===== src/rtl/startup_menu.sv =====
// rtl/startup_menu.sv - start-screen menu: debounced selection, blinking cursor overlay, game start handoff.
// Optional STARTUP_MENU_WRAP_EN makes the selection wrap instead of saturating.
module startup_menu #(
  parameter int DEBOUNCE_CYCLES = 250000,
  parameter int BLINK_FRAMES    = 15,
  parameter int CONFIRM_FRAMES  = 60,
  parameter int CURSOR_X        = 200,
  parameter int CURSOR_SIZE     = 24,
  parameter int SP_Y            = 258,
  parameter int MP_Y            = 301
) (
  input  logic       clk_0,
  input  logic       rst,
  input  logic [9:0] pixel_x,
  input  logic [9:0] pixel_y,
  input  logic       video_on,
  input  logic       frame_tick,
  input  logic       in_text,
  input  logic       btn_up,
  input  logic       btn_down,
  input  logic       btn_start,
  input  logic       game_over,
  output logic       menu_pixel,
  output logic       mode,
  output logic       start_game,
  output logic       menu_active
);

  localparam int DW = $clog2(DEBOUNCE_CYCLES) + 1;
  localparam int BW = $clog2(BLINK_FRAMES) + 1;
  localparam int CW = $clog2(CONFIRM_FRAMES) + 1;

  typedef enum logic [1:0] {MENU, CONFIRM, PLAYING} state_t;

  // Button index: 0 = up, 1 = down, 2 = start
  logic [2:0]    raw;
  logic [2:0]    sync1, sync2, level, level_d;
  logic [DW-1:0] dcnt [3];
  logic [2:0]    press;

  assign raw   = {btn_start, btn_down, btn_up};
  assign press = level & ~level_d;

  always_ff @(posedge clk_0 or negedge rst) begin
    if (!rst) begin
      sync1   <= '0;
      sync2   <= '0;
      level   <= '0;
      level_d <= '0;
      for (int i = 0; i < 3; i++) dcnt[i] <= '0;
    end else begin
      sync1   <= raw;
      sync2   <= sync1;
      level_d <= level;
      for (int i = 0; i < 3; i++) begin
        if (sync2[i] == level[i]) begin
          dcnt[i] <= '0;
        end else if (dcnt[i] == DW'(DEBOUNCE_CYCLES - 1)) begin
          level[i] <= sync2[i];
          dcnt[i]  <= '0;
        end else begin
          dcnt[i] <= dcnt[i] + 1'b1;
        end
      end
    end
  end

  state_t        state, state_n;
  logic          sel, sel_n;
  logic          blink_vis, blink_n;
  logic [BW-1:0] bcnt, bcnt_n;
  logic [CW-1:0] ccnt, ccnt_n;
  logic          start_n, mode_n;
  logic          up_ev, down_ev;

  assign up_ev   = press[0] & ~press[1];
  assign down_ev = press[1] & ~press[0];

  always_comb begin
    state_n = state;
    sel_n   = sel;
    blink_n = blink_vis;
    bcnt_n  = bcnt;
    ccnt_n  = ccnt;
    start_n = 1'b0;
    mode_n  = mode;
    case (state)
      MENU: begin
        if (frame_tick) begin
          if (bcnt >= BW'(BLINK_FRAMES - 1)) begin
            blink_n = ~blink_vis;
            bcnt_n  = '0;
          end else begin
            bcnt_n = bcnt + 1'b1;
          end
        end
        if (press[2]) begin
          state_n = CONFIRM;
          ccnt_n  = '0;
        end else if (up_ev) begin
`ifdef STARTUP_MENU_WRAP_EN
          sel_n = ~sel;
`else
          sel_n = 1'b0;
`endif
        end else if (down_ev) begin
`ifdef STARTUP_MENU_WRAP_EN
          sel_n = ~sel;
`else
          sel_n = 1'b1;
`endif
        end
      end
      CONFIRM: begin
        if (frame_tick) begin
          blink_n = ~blink_vis;
          if (ccnt != CW'(CONFIRM_FRAMES)) ccnt_n = ccnt + 1'b1;
          if (ccnt_n == CW'(CONFIRM_FRAMES)) begin
            state_n = PLAYING;
            start_n = 1'b1;
            mode_n  = sel;
          end
        end
      end
      PLAYING: begin
        if (game_over) begin
          state_n = MENU;
          bcnt_n  = '0;
          blink_n = 1'b1;
        end
      end
      default: state_n = MENU;
    endcase
  end

  always_ff @(posedge clk_0 or negedge rst) begin
    if (!rst) begin
      state       <= MENU;
      sel         <= 1'b0;
      blink_vis   <= 1'b1;
      bcnt        <= '0;
      ccnt        <= '0;
      start_game  <= 1'b0;
      mode        <= 1'b0;
      menu_active <= 1'b0;
    end else begin
      state       <= state_n;
      sel         <= sel_n;
      blink_vis   <= blink_n;
      bcnt        <= bcnt_n;
      ccnt        <= ccnt_n;
      start_game  <= start_n;
      mode        <= mode_n;
      menu_active <= (state_n != PLAYING);
    end
  end

  // Cursor hit and video_on are registered once to line up with in_text
  logic [10:0] px, py, ytop;
  logic        hit, hit_r, von_r;

  assign px   = {1'b0, pixel_x};
  assign py   = {1'b0, pixel_y};
  assign ytop = sel ? 11'(MP_Y) : 11'(SP_Y);
  assign hit  = (px >= 11'(CURSOR_X)) && (px < 11'(CURSOR_X + CURSOR_SIZE)) &&
                (py >= ytop) && (py < ytop + 11'(CURSOR_SIZE));

  always_ff @(posedge clk_0 or negedge rst) begin
    if (!rst) begin
      hit_r      <= 1'b0;
      von_r      <= 1'b0;
      menu_pixel <= 1'b0;
    end else begin
      hit_r      <= hit & blink_vis;
      von_r      <= video_on;
      menu_pixel <= (in_text | hit_r) & von_r & menu_active;
    end
  end

endmodule


===== config.mk =====
export PLATFORM = asap7
export DESIGN_NAME = startup_menu
export DESIGN_NICKNAME = d
export VERILOG_FILES = /design/src/rtl/startup_menu.sv
export SDC_FILE = /design/constraint.sdc
export NUM_CORES = 1
export LEC_CHECK = 0
export BUFFER_PORTS_ARGS = -buffer_cell BUFx2_ASAP7_75t_R
export CAP_MARGIN = 20
export CORE_ASPECT_RATIO = 0.7
export CORE_MARGIN = 0.5
export CORE_UTILIZATION = 50
export CORNER = WC
export CTS_CLUSTER_SIZE = 25
export DETAILED_ROUTE_END_ITERATION = 8
export PLACE_DENSITY = 0.7
export SYNTH_ARGS = -nofsm -noshare
export SYNTH_HDL_FRONTEND = slang
export SYNTH_SLANG_ARGS = --single-unit

===== constraint.sdc =====
# times in ps, capacitances in fF
create_clock -name clk_0 -period 550 [get_ports clk_0]
set_input_delay 110 -clock clk_0 [delete_from_list [all_inputs] [get_ports clk_0]]
set_output_delay 110 -clock clk_0 [all_outputs]
set_load 10 [all_outputs]

# Yosys cells after proc, flatten, opt, wreduce, memory -nomap -nowiden
# Index checks and enable logic that the tools add are counted.
[totals] regBits=91 word_cells=110
[op_classes] n_addsub=6 n_lt_le_gt_ge=5 eq_ne=16 muxes=32 bitwise_logic=15 n_reduce_logical=16
[op_table] operator="$mux W19" n=6
[op_table] operator="$add A19 B1 Y19 const B" n=3
[op_table] operator="$eq A19 B18 Y1 const B" n=3
[op_table] operator="$mux W7" n=5
[op_table] operator="$mux W5" n=3
[op_table] operator="$pmux W7 S2" n=1
[op_table] operator="$ne A2 B2 Y1 const B" n=6
[op_table] operator="$reduce_and A3 Y1" n=4
[op_table] operator="$add A9 B5 Y10 const B" n=1
[op_table] operator="$ge A10 B8 Y1 const B" n=1
[op_table] operator="$ge A10 B9 Y1" n=1
[op_table] operator="$lt A10 B10 Y1" n=1
[op_table] operator="$lt A10 B8 Y1 const B" n=1
[op_table] operator="$pmux W5 S2" n=1
[op_table] operator="$mux W1" n=9
[op_table] operator="$mux W2" n=4
[op_table] operator="$add A7 B1 Y7 const B" n=1
[op_table] operator="$eq A7 B6 Y1 const B" n=1
[op_table] operator="$ne A7 B6 Y1 const B" n=1
[op_table] operator="$not A1 Y1" n=7
[op_table] operator="$mux W6" n=1
[op_table] operator="$pmux W2 S3" n=1
[op_table] operator="$reduce_and A2 Y1" n=3
[op_table] operator="$reduce_bool A2 Y1" n=3
[op_table] operator="other kinds (14)" n=22

# Logic depth before layout (Yosys ltp)
# Gate-level depths: netlist (run 1).
[depth] ltp_word=9 depth_mapped=7 mapped_depth_nobuf=6

# Least setup slack after synthesis (run 1)
# No wires, ideal clock.
[synth_path] kind="register to register" startpoint="register dcnt[19] in the netlist's numbering" endpoint="register dcnt[36] in the netlist's numbering" t_arrival_ps=456.8 t_required_ps=514.9 setup_slack_ps=58.1 stages_incl_launch_ff=6 n_path_buf=0 synth_period_minus_slack_ps=491.9 path_cell_list="DFFASRHQNx1 > OR5x2 > OR5x2 > OR5x1 > NAND2x1 > AND3x2"
[synth_via] elab_chain_cells=3
[synth_rtl] element="start, declared" line_no="38" text="logic [DW-1:0] dcnt [3];"
[synth_rtl] element="start signal, assigned by index" line_no="62" text="dcnt[i] <= dcnt[i] + 1'b1;"
[synth_rtl] element="$add A19 B1 Y19 / $eq A19 B18 Y1 (equally long branches)" line_no="62, 58"
[synth_rtl] element="$mux W19 *" line_no="58" text="end else if (dcnt[i] == DW'(DEBOUNCE_CYCLES - 1)) begin"
[synth_rtl] element="$mux W19 *" line_no="56" text="if (sync2[i] == level[i]) begin"
# Mark *: on every way between the ends. The rest lies on a longest branch, timed or not.
# A chain may end at the register's enable or synchronous reset.

# Final worst setup path (run 1)
[layout_path] startpoint="register dcnt[21] in the netlist's numbering" endpoint="register dcnt[36] in the netlist's numbering"
# The elaborated chain is that of the path after synthesis.

==> results of run 1 <==
[area by class of cell]
class / count / area, sq um
clock buffer: 11 / 1.33
clock inverter: 5 / 0.423
fill: 721 / 53.5
inverter: 40 / 1.76
multi-input combinational: 282 / 28.1
sequential: 90 / 34.1
tap: 70 / 2.04
tie: 90 / 3.94
timing repair buffer: 38 / 2.84
[final timing paths]
check | cells past startpoint | endpoint | start | slack (ps)
max reg2reg | 5 | dcnt[36]$_DFF_PN0_ | dcnt[21]$_DFF_PN0_ | 46
min reg2reg | 1 | sync2[2]$_DFF_PN0_ | sync1[2]$_DFF_PN0_ | 63
max in group asynchronous | 2 | sync1[2]$_DFF_PN0_ | rst | 357
min in group asynchronous | 1 | dcnt[31]$_DFF_PN0_ | rst | 37
max | 5 | dcnt[36]$_DFF_PN0_ | dcnt[21]$_DFF_PN0_ | 46
min | 1 | sync1[0]$_DFF_PN0_ | btn_up | 10
[metal layers]
metal / vias up / share of wire, %
M1: 1627 / -
M2: 2402 / 43
M3: 189 / 47
M4: 14 / 8.9
M5: 0 / 0.98
M6: 0 / 0
M7: - / 0
[flip-flops by register name, indices dropped and copies added, names as in the netlist, 2 cells and up]
name	cells
bcnt	4
ccnt	7
dcnt	57
level	3
level_d	3
state	2
sync1	3
sync2	3
[worst max-delay path, cell delays in order, from the launching register on]
cell and delay (ps):
DFFASRHQNx1 112, OR5x2 106, OR5x2 106, OR5x1 86
NAND2x1 21, AND3x2 42
[logic make-up (layout without fill, tap and decap cells)]
kind of cell              Yosys count  count (layout)  share of synthesized area [%]
and+or+nand+nor                   214             214                           30.4
DFF                                90              90                           52.6
AOI/OAI and AO/OA                  51              51                           8.77
buffers and inverters              51              94                           3.96
xor gates and xnor gates           17              17                           4.21
other                               1              90                         0.0675
[layout by cell type (no fill, tap or decap)]
| cell type | netlist | layout |
|---|---|---|
| OA211x2 | 3 | 3 |
| NAND3x1 | 2 | 2 |
| INVx4 | 0 | 2 |
| AO21x1 | 8 | 8 |
| NOR2x1 | 8 | 8 |
| AO32x1 | 3 | 3 |
| AO221x1 | 1 | 1 |
| OA21x2 | 12 | 12 |
| OR5x2 | 2 | 2 |
| DFFASRHQNx1 | 90 | 90 |
| AND4x1 | 8 | 8 |
| OR3x1 | 29 | 29 |
| BUFx4 | 0 | 10 |
| OR4x2 | 1 | 1 |
| AOI21x1 | 4 | 4 |
| AOI22x1 | 1 | 1 |
| INVx1 | 39 | 39 |
| BUFx10 | 0 | 2 |
| OR2x2 | 11 | 11 |
| OR4x1 | 25 | 25 |
| BUFx5 | 0 | 1 |
| NAND2x1 | 45 | 45 |
| XNOR2x2 | 2 | 2 |
| OAI22x1 | 3 | 3 |
| TIEHIx1 | 1 | 90 |
| AND3x2 | 1 | 1 |
| AND3x1 | 50 | 50 |
| OR5x1 | 5 | 5 |
| OR2x4 | 1 | 1 |
| XOR2x2 | 15 | 15 |
| AND2x2 | 25 | 25 |
| INVx2 | 1 | 1 |
| AND5x1 | 1 | 1 |
| OAI21x1 | 16 | 16 |
| INVx3 | 0 | 2 |
| INVx5 | 0 | 1 |
| BUFx2 | 11 | 36 |
[per-stage QoR]
step / total power, mW / utilization (%)
2_1_floorplan: 0.159 / -
3_3_place_gp: 0.168 / 56.8
3_5_place_dp: 0.169 / 56.8
4_1_cts: 0.259 / 58.2
5_1_grt: 0.267 / 58.2
6_report: 0.258 / 58.2
[power by group]
group	switching (mW)	leakage (nW)	internal, mW
Combinational	0.0234	484	0.0226
Clock	0.0526	30.1	0.0386
Sequential	0.0119	177	0.108
Total	0.0879	691	0.169
==> flow_summary.yaml, run 1 <==
run_status:
  status: "complete, no violations"
synthesis:
  yosysTopAreaCellShare_pct: 52.6
  async_flop_share_pct: 100
  ys_seq_elements: 90
  synth.yosys.seq_area_share_pct: 52.6
  ys.flop_type: "DFFASRHQNx1"
  synth_largest_area_cell: "DFFASRHQNx1"
  ys_top_cells_by_count: "90 x DFFASRHQNx1, 50 x AND3x1, 45 x NAND2x1, 39 x INVx1, 29 x OR3x1"
  postSynthCellCount: 424
  yosys-top-cells-area: "DFFASRHQNx1 53%, AND3x1 6.7%, NAND2x1 6.1%"
  synth_area_sq_um: 64.8
  synth.distinct_cells: 31
  synth_most_common_cell: "DFFASRHQNx1"
  avgSynthCellArea_sq_um: 0.153
  yosysWarnings: 1
floorplan:
  ios: 33
  die-area_sq_um: 154
  die_y_microns: 10.5
  die_x_microns: 14.6
  fp-row-count: 35
  coreArea_sq_um: 128
  initial_core_util_pct: 50.6
clocking:
  hold_buffers: 0
  cts_max_level: 3
  cts-root-buf: "BUFx4"
  cts_tree: "built"
  clk_latency_ps: 95
  ctsResizeCount: 0
  numCtsBuffers: 9
  clock_path_buffers: 2
  clk_pin_slew_worst_paths_ps: 43
  cts_setup_buffers: 0
  cts.sinks: 90
place:
  place_hpwl_microns: 737
  port_buffers: 29
  dp_cells: 610
  dpl_cell_area_sq_um: 72.8
  place_ws_ps: 53.7
  gp_congestion: 0.579
sta:
  slew_headroom_pct: 37.3
  setup_ws_ps: 46.3
  holdWs_ps: 9.68
  max_slew.worst_pin.slew_ps: 201
  setup_violations: 0
  tns_ps: 0
  finalMaxSlewViolations: 0
  clock-skew-final_ps: 7.58
  fin_crit_ps: 504
  period_share_pct: 91.6
  fmaxAchievable_mhz: 1990
  final_hold_viol_count: 0
  rsz0062_at_grt: "no"
grt:
  grt_pass1_vias: 3775
  grt_max_degree: 51
  grt_pass1_wl_microns: 1710
  use_m3_pct: 15.6
  grt-ovfl-total: 0
  m4_usage_pct: 3.05
  track_usage_pct: 8.49
  busiest_layer: "M2"
  use_m2_pct: 21.9
layout:
  layout.nets: 580
  drive_gt1_share_pct: 23.0
  stdcell_area_sq_um: 74.5
  n_antenna_cell: 0
  fin_cells: 626
  area_growth_pct: 15.0
drt:
  num_vias: 4232
  ant_nets: 0
  wirelength_m2_microns: 443
  totalWireLength_microns: 1030
  wl_per_cell_microns: 1.64
  m3_length_microns: 479
  via_per_inst: 6.76
  firstDrtPassIters: 4
  drtIter0Drc: 97
  drcViolationCount: 0
  m4_length_microns: 91
run:
  maxCapViolations: 0
worst_setup_path:
  crit_required_ps: 617
  critPathKind: "flip-flop to flip-flop"
  end_kind: "flip-flop"
  arrival_ps: 570
  path_max_fanout: 6
  critPathLaunchType: "flip-flop"
hold_path:
  hold_class: "input pin to flip-flop"
pwr:
  ir_drop_mv: 1.80
  power_density_nw_per_um2: 3450
  p_leak_nw: 691
Power figures use the tool's default switching activity.
==> inputs of run 2 (changes only) <==
- clock period: 550 -> 513 ps (I/O delays scaled with it)
==> run 2 against run 1 <==
Routed wire length increased by 0.20%. Sequential share of layout area decreased by 0.71 points. Largest power group unchanged. Clock power about the same. Highest routed layer unchanged. Largest cell class unchanged. Global-route usage increased by 0.17 points. Critical path depth unchanged. Total power increased by 5.0%. Via count increased by 1.3%. Non-clock buffer count increased by 12. Hold slack improved by 18 ps. Die area unchanged.
==> flow_summary.yaml, run 2 (synthesis results as in run 1) <==
floorplan:
  fp-row-count: 35
  die_y_microns: 10.5
  initial_core_util_pct: 50.6
  coreArea_sq_um: 128
  die_x_microns: 14.6
  ios: 33
  die-area_sq_um: 154
clocking:
  cts_setup_buffers: 0
  cts-root-buf: "BUFx4"
  clock_path_buffers: 2
  ctsResizeCount: 0
  numCtsBuffers: 9
  cts_tree: "built"
  clk_pin_slew_worst_paths_ps: 42
  clk_latency_ps: 96
  cts.sinks: 90
  cts_max_level: 3
  hold_buffers: 4
worst_setup_path:
  critPathKind: "flip-flop to flip-flop"
  reg2reg_to: "dcnt[54]$_DFF_PN0_"
  r2r_cells: 5
  critPathLaunchType: "flip-flop"
  critical_path.slowest_cell: "DFFASRHQNx1"
  crit_required_ps: 580
  r2r_slack_ps: 29
  critical_path.most_common_cell: "OR4x1"
  path_max_fanout: 7
  critical_path.cell_chain: "OR4x1, OR4x1, OR4x1, XOR2x2, AND2x2"
  end_kind: "flip-flop"
  arrival_ps: 551
  cp_slowest_stage_delay_ps: 112
  reg2reg_from: "dcnt[40]$_DFF_PN0_"
  path_buf_inv: 0
  path_delay_family: "simple AND/OR/NAND/NOR gates"
sta:
  tns_ps: 0
  finalMaxSlewViolations: 0
  max_slew.worst_pin.slew_ps: 166
  rsz0062_at_grt: "no"
  setup_violations: 0
  fin_crit_ps: 484
  fmaxAchievable_mhz: 2070
  clock-skew-final_ps: 7.91
  slew_headroom_pct: 48.3
  period_share_pct: 94.3
  final_hold_viol_count: 0
layout:
  n_antenna_cell: 0
  seq_area_sq_um: 34.1
  final_util_pct: 59.1
  mostFrequentLayoutCells: "90 x DFFASRHQNx1, 90 x TIEHIx1, 50 x AND3x1, 48 x BUFx2, 45 x NAND2x1"
  area_growth_pct: 16.8
  largest_reg_flops: 57
  reg_top3: "dcnt: 57 flops, ccnt: 7 flops, bcnt: 4 flops"
  regMostFlops: "dcnt"
  multi_input_area_sq_um: 28.1
  drive_gt1_share_pct: 24.6
  nFillCells: 668
  layout.nets: 592
hold_path:
  hold_class: "input pin to flip-flop"
  hold_end: "sync1[1]$_DFF_PN0_"
  hold_start: "btn_down"
  whs_path_depth: 2
pwr:
  ir_drop_mv: 1.79
  p_int_mw: 0.173
  sw_frac_of_total_pct: 35.8
  power_density_nw_per_um2: 3570
  p_sw_mw: 0.0968
  power_frac_clock_pct: 33.7
  p_comb_share_pct: 19.2
  pwr-share-seq_pct: 47.1
  p_leak_nw: 703
drt:
  via_per_inst: 6.72
  drtIter0Drc: 131
  ant_nets: 0
  wl_per_cell_microns: 1.61
  num_vias: 4288
  drcViolationCount: 0
  firstDrtPassIters: 2
  totalWireLength_microns: 1030
run_status:
  status: "complete, no violations"
place:
  port_buffers: 29
  place_hpwl_microns: 743
  gp_congestion: 0.577
grt:
  grt-ovfl-total: 0
  grt_pass1_wl_microns: 1740
  grt_max_degree: 45
  grt_pass1_vias: 3892
  track_usage_pct: 8.66
run:
  maxCapViolations: 0
[run 2: changes by cell type in the layout (fill, tap and decap cells not counted)]
cell | previous run | this run
CKINVDCx6p67 | 0 | 1
BUFx3 | 0 | 1
BUFx2 | 36 | 48
INVx5 | 1 | 2
INVx4 | 2 | 0
CKINVDCx5p33 | 0 | 1
BUFx6f | 0 | 1
BUFx10 | 2 | 0
BUFx5 | 1 | 0
[run 2: layer usage]
layer,GRT usage [%],wire length (microns)
M7,0,0
M6,0,0
M5,1.73,12
M4,3.36,104
M3,15.8,473
M2,21.9,436
[run 2: final cells by class]
class | count | share of cell area (%)
clock buffers | 10 | 1.31
clock inverters | 6 | 1.35
inverters | 40 | 2.33
multi-input cells | 282 | 37.1
flip-flops and latches | 90 | 45.1
well taps | 70 | 2.70
tie cells | 90 | 5.20
repair buffers | 50 | 4.97
[run 2: worst reg2reg max path, stage by stage (launching register included)]
cell,delay [ps]
DFFASRHQNx1,112
OR4x1,88
OR4x1,92
OR4x1,80
XOR2x2,57
AND2x2,28
[run 2: how the worst max path moves through the flow]
stage,startpoint,endpoint,slack (ps),cells after the start
final,dcnt[40]$_DFF_PN0_,dcnt[54]$_DFF_PN0_,29,5
after global routing,dcnt[40]$_DFF_PN0_,dcnt[54]$_DFF_PN0_,20,5
after CTS,dcnt[40]$_DFF_PN0_,dcnt[54]$_DFF_PN0_,29,5
after detailed placement,dcnt[40]$_DFF_PN0_,dcnt[54]$_DFF_PN0_,37,5
after global placement,dcnt[21]$_DFF_PN0_,dcnt[36]$_DFF_PN0_,39,5
after floorplan,dcnt[19]$_DFF_PN0_,dcnt[36]$_DFF_PN0_,21,5
[run 2: stage by stage]
| stage | power [mW] | cells | setup WS [ps] | hold WS (ps) | cell area, sq um |
|---|---|---|---|---|---|
| detailed placement | 0.182 | 618 | 36.9 | 70.8 | 73.4 |
| global placement | 0.181 | 618 | 38.6 | 69.2 | 73.4 |
| floorplan | 0.171 | 513 | 21.1 | 59.8 | 68.7 |
| finish | 0.271 | 638 | 29.4 | 28.1 | 75.7 |
| CTS | 0.273 | 638 | 29.3 | 24.4 | 75.7 |
| global route | 0.282 | 638 | 19.7 | 19.3 | 75.7 |
[run 2: power by group through the flow]
| stage | combinational (mW) | clock, mW | sequential (mW) |
|---|---|---|---|
| after floorplan | 0.0438 | 0 | 0.127 |
| after global placement | 0.0506 | 0 | 0.130 |
| after detailed placement | 0.0515 | 0 | 0.131 |
| after CTS | 0.0520 | 0.0936 | 0.127 |
| after global routing | 0.0551 | 0.0985 | 0.128 |
| final | 0.0521 | 0.0911 | 0.127 |
==> inputs of run 3 (changes only) <==
- BUFFER_PORTS_ARGS: -buffer_cell BUFx2_ASAP7_75t_R -> -buffer_cell BUFx4_ASAP7_75t_R
- CORE_UTILIZATION: 50 -> 45
- PLACE_DENSITY: 0.7 -> not set
==> run 3 against run 2 <==
Cell count increased by 0.31%. Clock power decreased by 2%. Flip-flop and latch count unchanged. Register-to-register slack improved by 2 ps. Clock skew shrank 0.16 ps. Sequential share of layout area is 0.22 points lower. Hold slack worse by 16 ps. Non-clock buffer count fell by 1. Die area increased by 10%. Critical path type unchanged. First-iteration DRC count decreased by 47%. Final area rose by 0.48%.
==> flow_summary.yaml, run 3 (synthesis results as in run 1) <==
layout:
  regMostFlops: "dcnt"
  drive_gt1_share_pct: 24.4
  n_antenna_cell: 0
  reg_top3: "dcnt: 57 flops, ccnt: 7 flops, bcnt: 4 flops"
  nFillCells: 781
  area_growth_pct: 17.4
  largest_reg_flops: 57
  layout.nets: 591
  mostFrequentLayoutCells: "90 x DFFASRHQNx1, 90 x TIEHIx1, 50 x AND3x1, 45 x NAND2x1, 39 x INVx1"
floorplan:
  die_y_microns: 11.0
  coreArea_sq_um: 142
  fp-row-count: 37
  die-area_sq_um: 169
  die_x_microns: 15.3
  initial_core_util_pct: 45.5
  ios: 33
sta:
  setup_violations: 0
  rsz0062_at_grt: "no"
  setup_ws_ps: 31.8
  clock-skew-final_ps: 7.75
  tns_ps: 0
  fin_crit_ps: 481
  finalMaxSlewViolations: 0
  fmaxAchievable_mhz: 2080
  max_slew.worst_pin.slew_ps: 208
  period_share_pct: 93.8
  final_hold_viol_count: 0
  slew_headroom_pct: 34.9
worst_setup_path:
  reg2reg_from: "dcnt[21]$_DFF_PN0_"
  path_max_fanout: 6
  end_kind: "flip-flop"
  cp-startpoint: "dcnt[21]$_DFF_PN0_"
  reg2reg_to: "dcnt[36]$_DFF_PN0_"
  critPathKind: "flip-flop to flip-flop"
  crit_required_ps: 582
  r2r_cells: 5
  critPathLaunchType: "flip-flop"
  arrival_ps: 551
  endpoint: "dcnt[36]$_DFF_PN0_"
  r2r_slack_ps: 32
place:
  port_buffers: 29
  place_hpwl_microns: 768
  gp_congestion: 0.547
  place_ws_ps: 33.9
hold_path:
  hold_start: "video_on"
  hold_class: "input pin to flip-flop"
clocking:
  cts_tree: "built"
  clk_latency_ps: 96
  ctsResizeCount: 0
  cts-root-buf: "BUFx4"
  hold_buffers: 0
  numCtsBuffers: 9
  cts.sinks: 90
  cts_setup_buffers: 0
  cts_max_level: 3
  clock_path_buffers: 2
  clk_pin_slew_worst_paths_ps: 41
drt:
  ant_nets: 0
  drtIter0Drc: 70
  via_per_inst: 6.70
  wl_per_cell_microns: 1.67
  num_vias: 4288
  drcViolationCount: 0
  firstDrtPassIters: 4
  totalWireLength_microns: 1070
grt:
  grt_max_degree: 54
  track_usage_pct: 8.18
  grt_pass1_wl_microns: 1790
  grt_pass1_vias: 3878
  grt-ovfl-total: 0
pwr:
  power_density_nw_per_um2: 3550
  p_leak_nw: 725
  report.power.total_mw: 0.270
  ir_drop_mv: 1.24
run:
  maxCapViolations: 0
run_status:
  status: "complete, no violations"
-- run 3: worst min-delay path by stage --
stage	endpoint	cells past startpoint
3_3_place_gp	sync2[2]$_DFF_PN0_	1
3_5_place_dp	sync2[0]$_DFF_PN0_	1
6_report	von_r$_DFF_PN0_	1
5_1_grt	von_r$_DFF_PN0_	1
2_1_floorplan	blink_vis$_DFFE_PN1P_	0
4_1_cts	von_r$_DFF_PN0_	1
-- run 3: cell type report --
cell class	count	area, sq um	share of cell area [%]
inverter	40	1.76	2.32
tie	90	3.94	5.17
multi-input combinational	282	28.1	36.9
timing repair buffer	49	4.51	5.92
clock inverter	4	0.321	0.422
clock buffer	11	1.20	1.57
tap	74	2.16	2.84
sequential	90	34.1	44.8
-- run 3: through the flow --
step / std cells / hold slack, ps / utilization, % / area, sq um
after global placement: 625 / 69.2 / 52.4 / 74.6
after global routing: 640 / 4.29 / 53.4 / 76.1
final: 640 / 11.9 / 53.4 / 76.1
after detailed placement: 625 / 68.9 / 52.4 / 74.6
after CTS: 640 / 8.80 / 53.4 / 76.1
after floorplan: 513 / 59.8 / - / 68.7
-- run 3: report_power, final --
part           internal (mW)  leakage (nW)  total (mW)  switching, mW
clock network         0.0356          25.0      0.0893         0.0537
registers              0.116           177       0.127         0.0114
logic                 0.0264           523      0.0540         0.0271
total                  0.177           725       0.270         0.0921
-- run 3: per-layer routing --
| layer | vias up | wire (microns) | part of all wire, % | GRT usage, % |
|---|---|---|---|---|
| M2 | 2428 | 477 | 45 | 21.5 |
| M7 | - | 0 | 0 | 0 |
| M6 | 0 | 0 | 0 | 0 |
| M3 | 187 | 486 | 46 | 14.5 |
| M4 | 25 | 78 | 7.3 | 2.68 |
| M5 | 0 | 23 | 2.2 | 2.09 |
| M1 | 1648 | - | - | - |
-- run 3: worst max-delay path, stage by stage (launching register included) --
cell	delay, ps
DFFASRHQNx1	113
OR5x2	91
OR5x2	102
OR5x1	86
NAND2x1	22
AND3x2	43
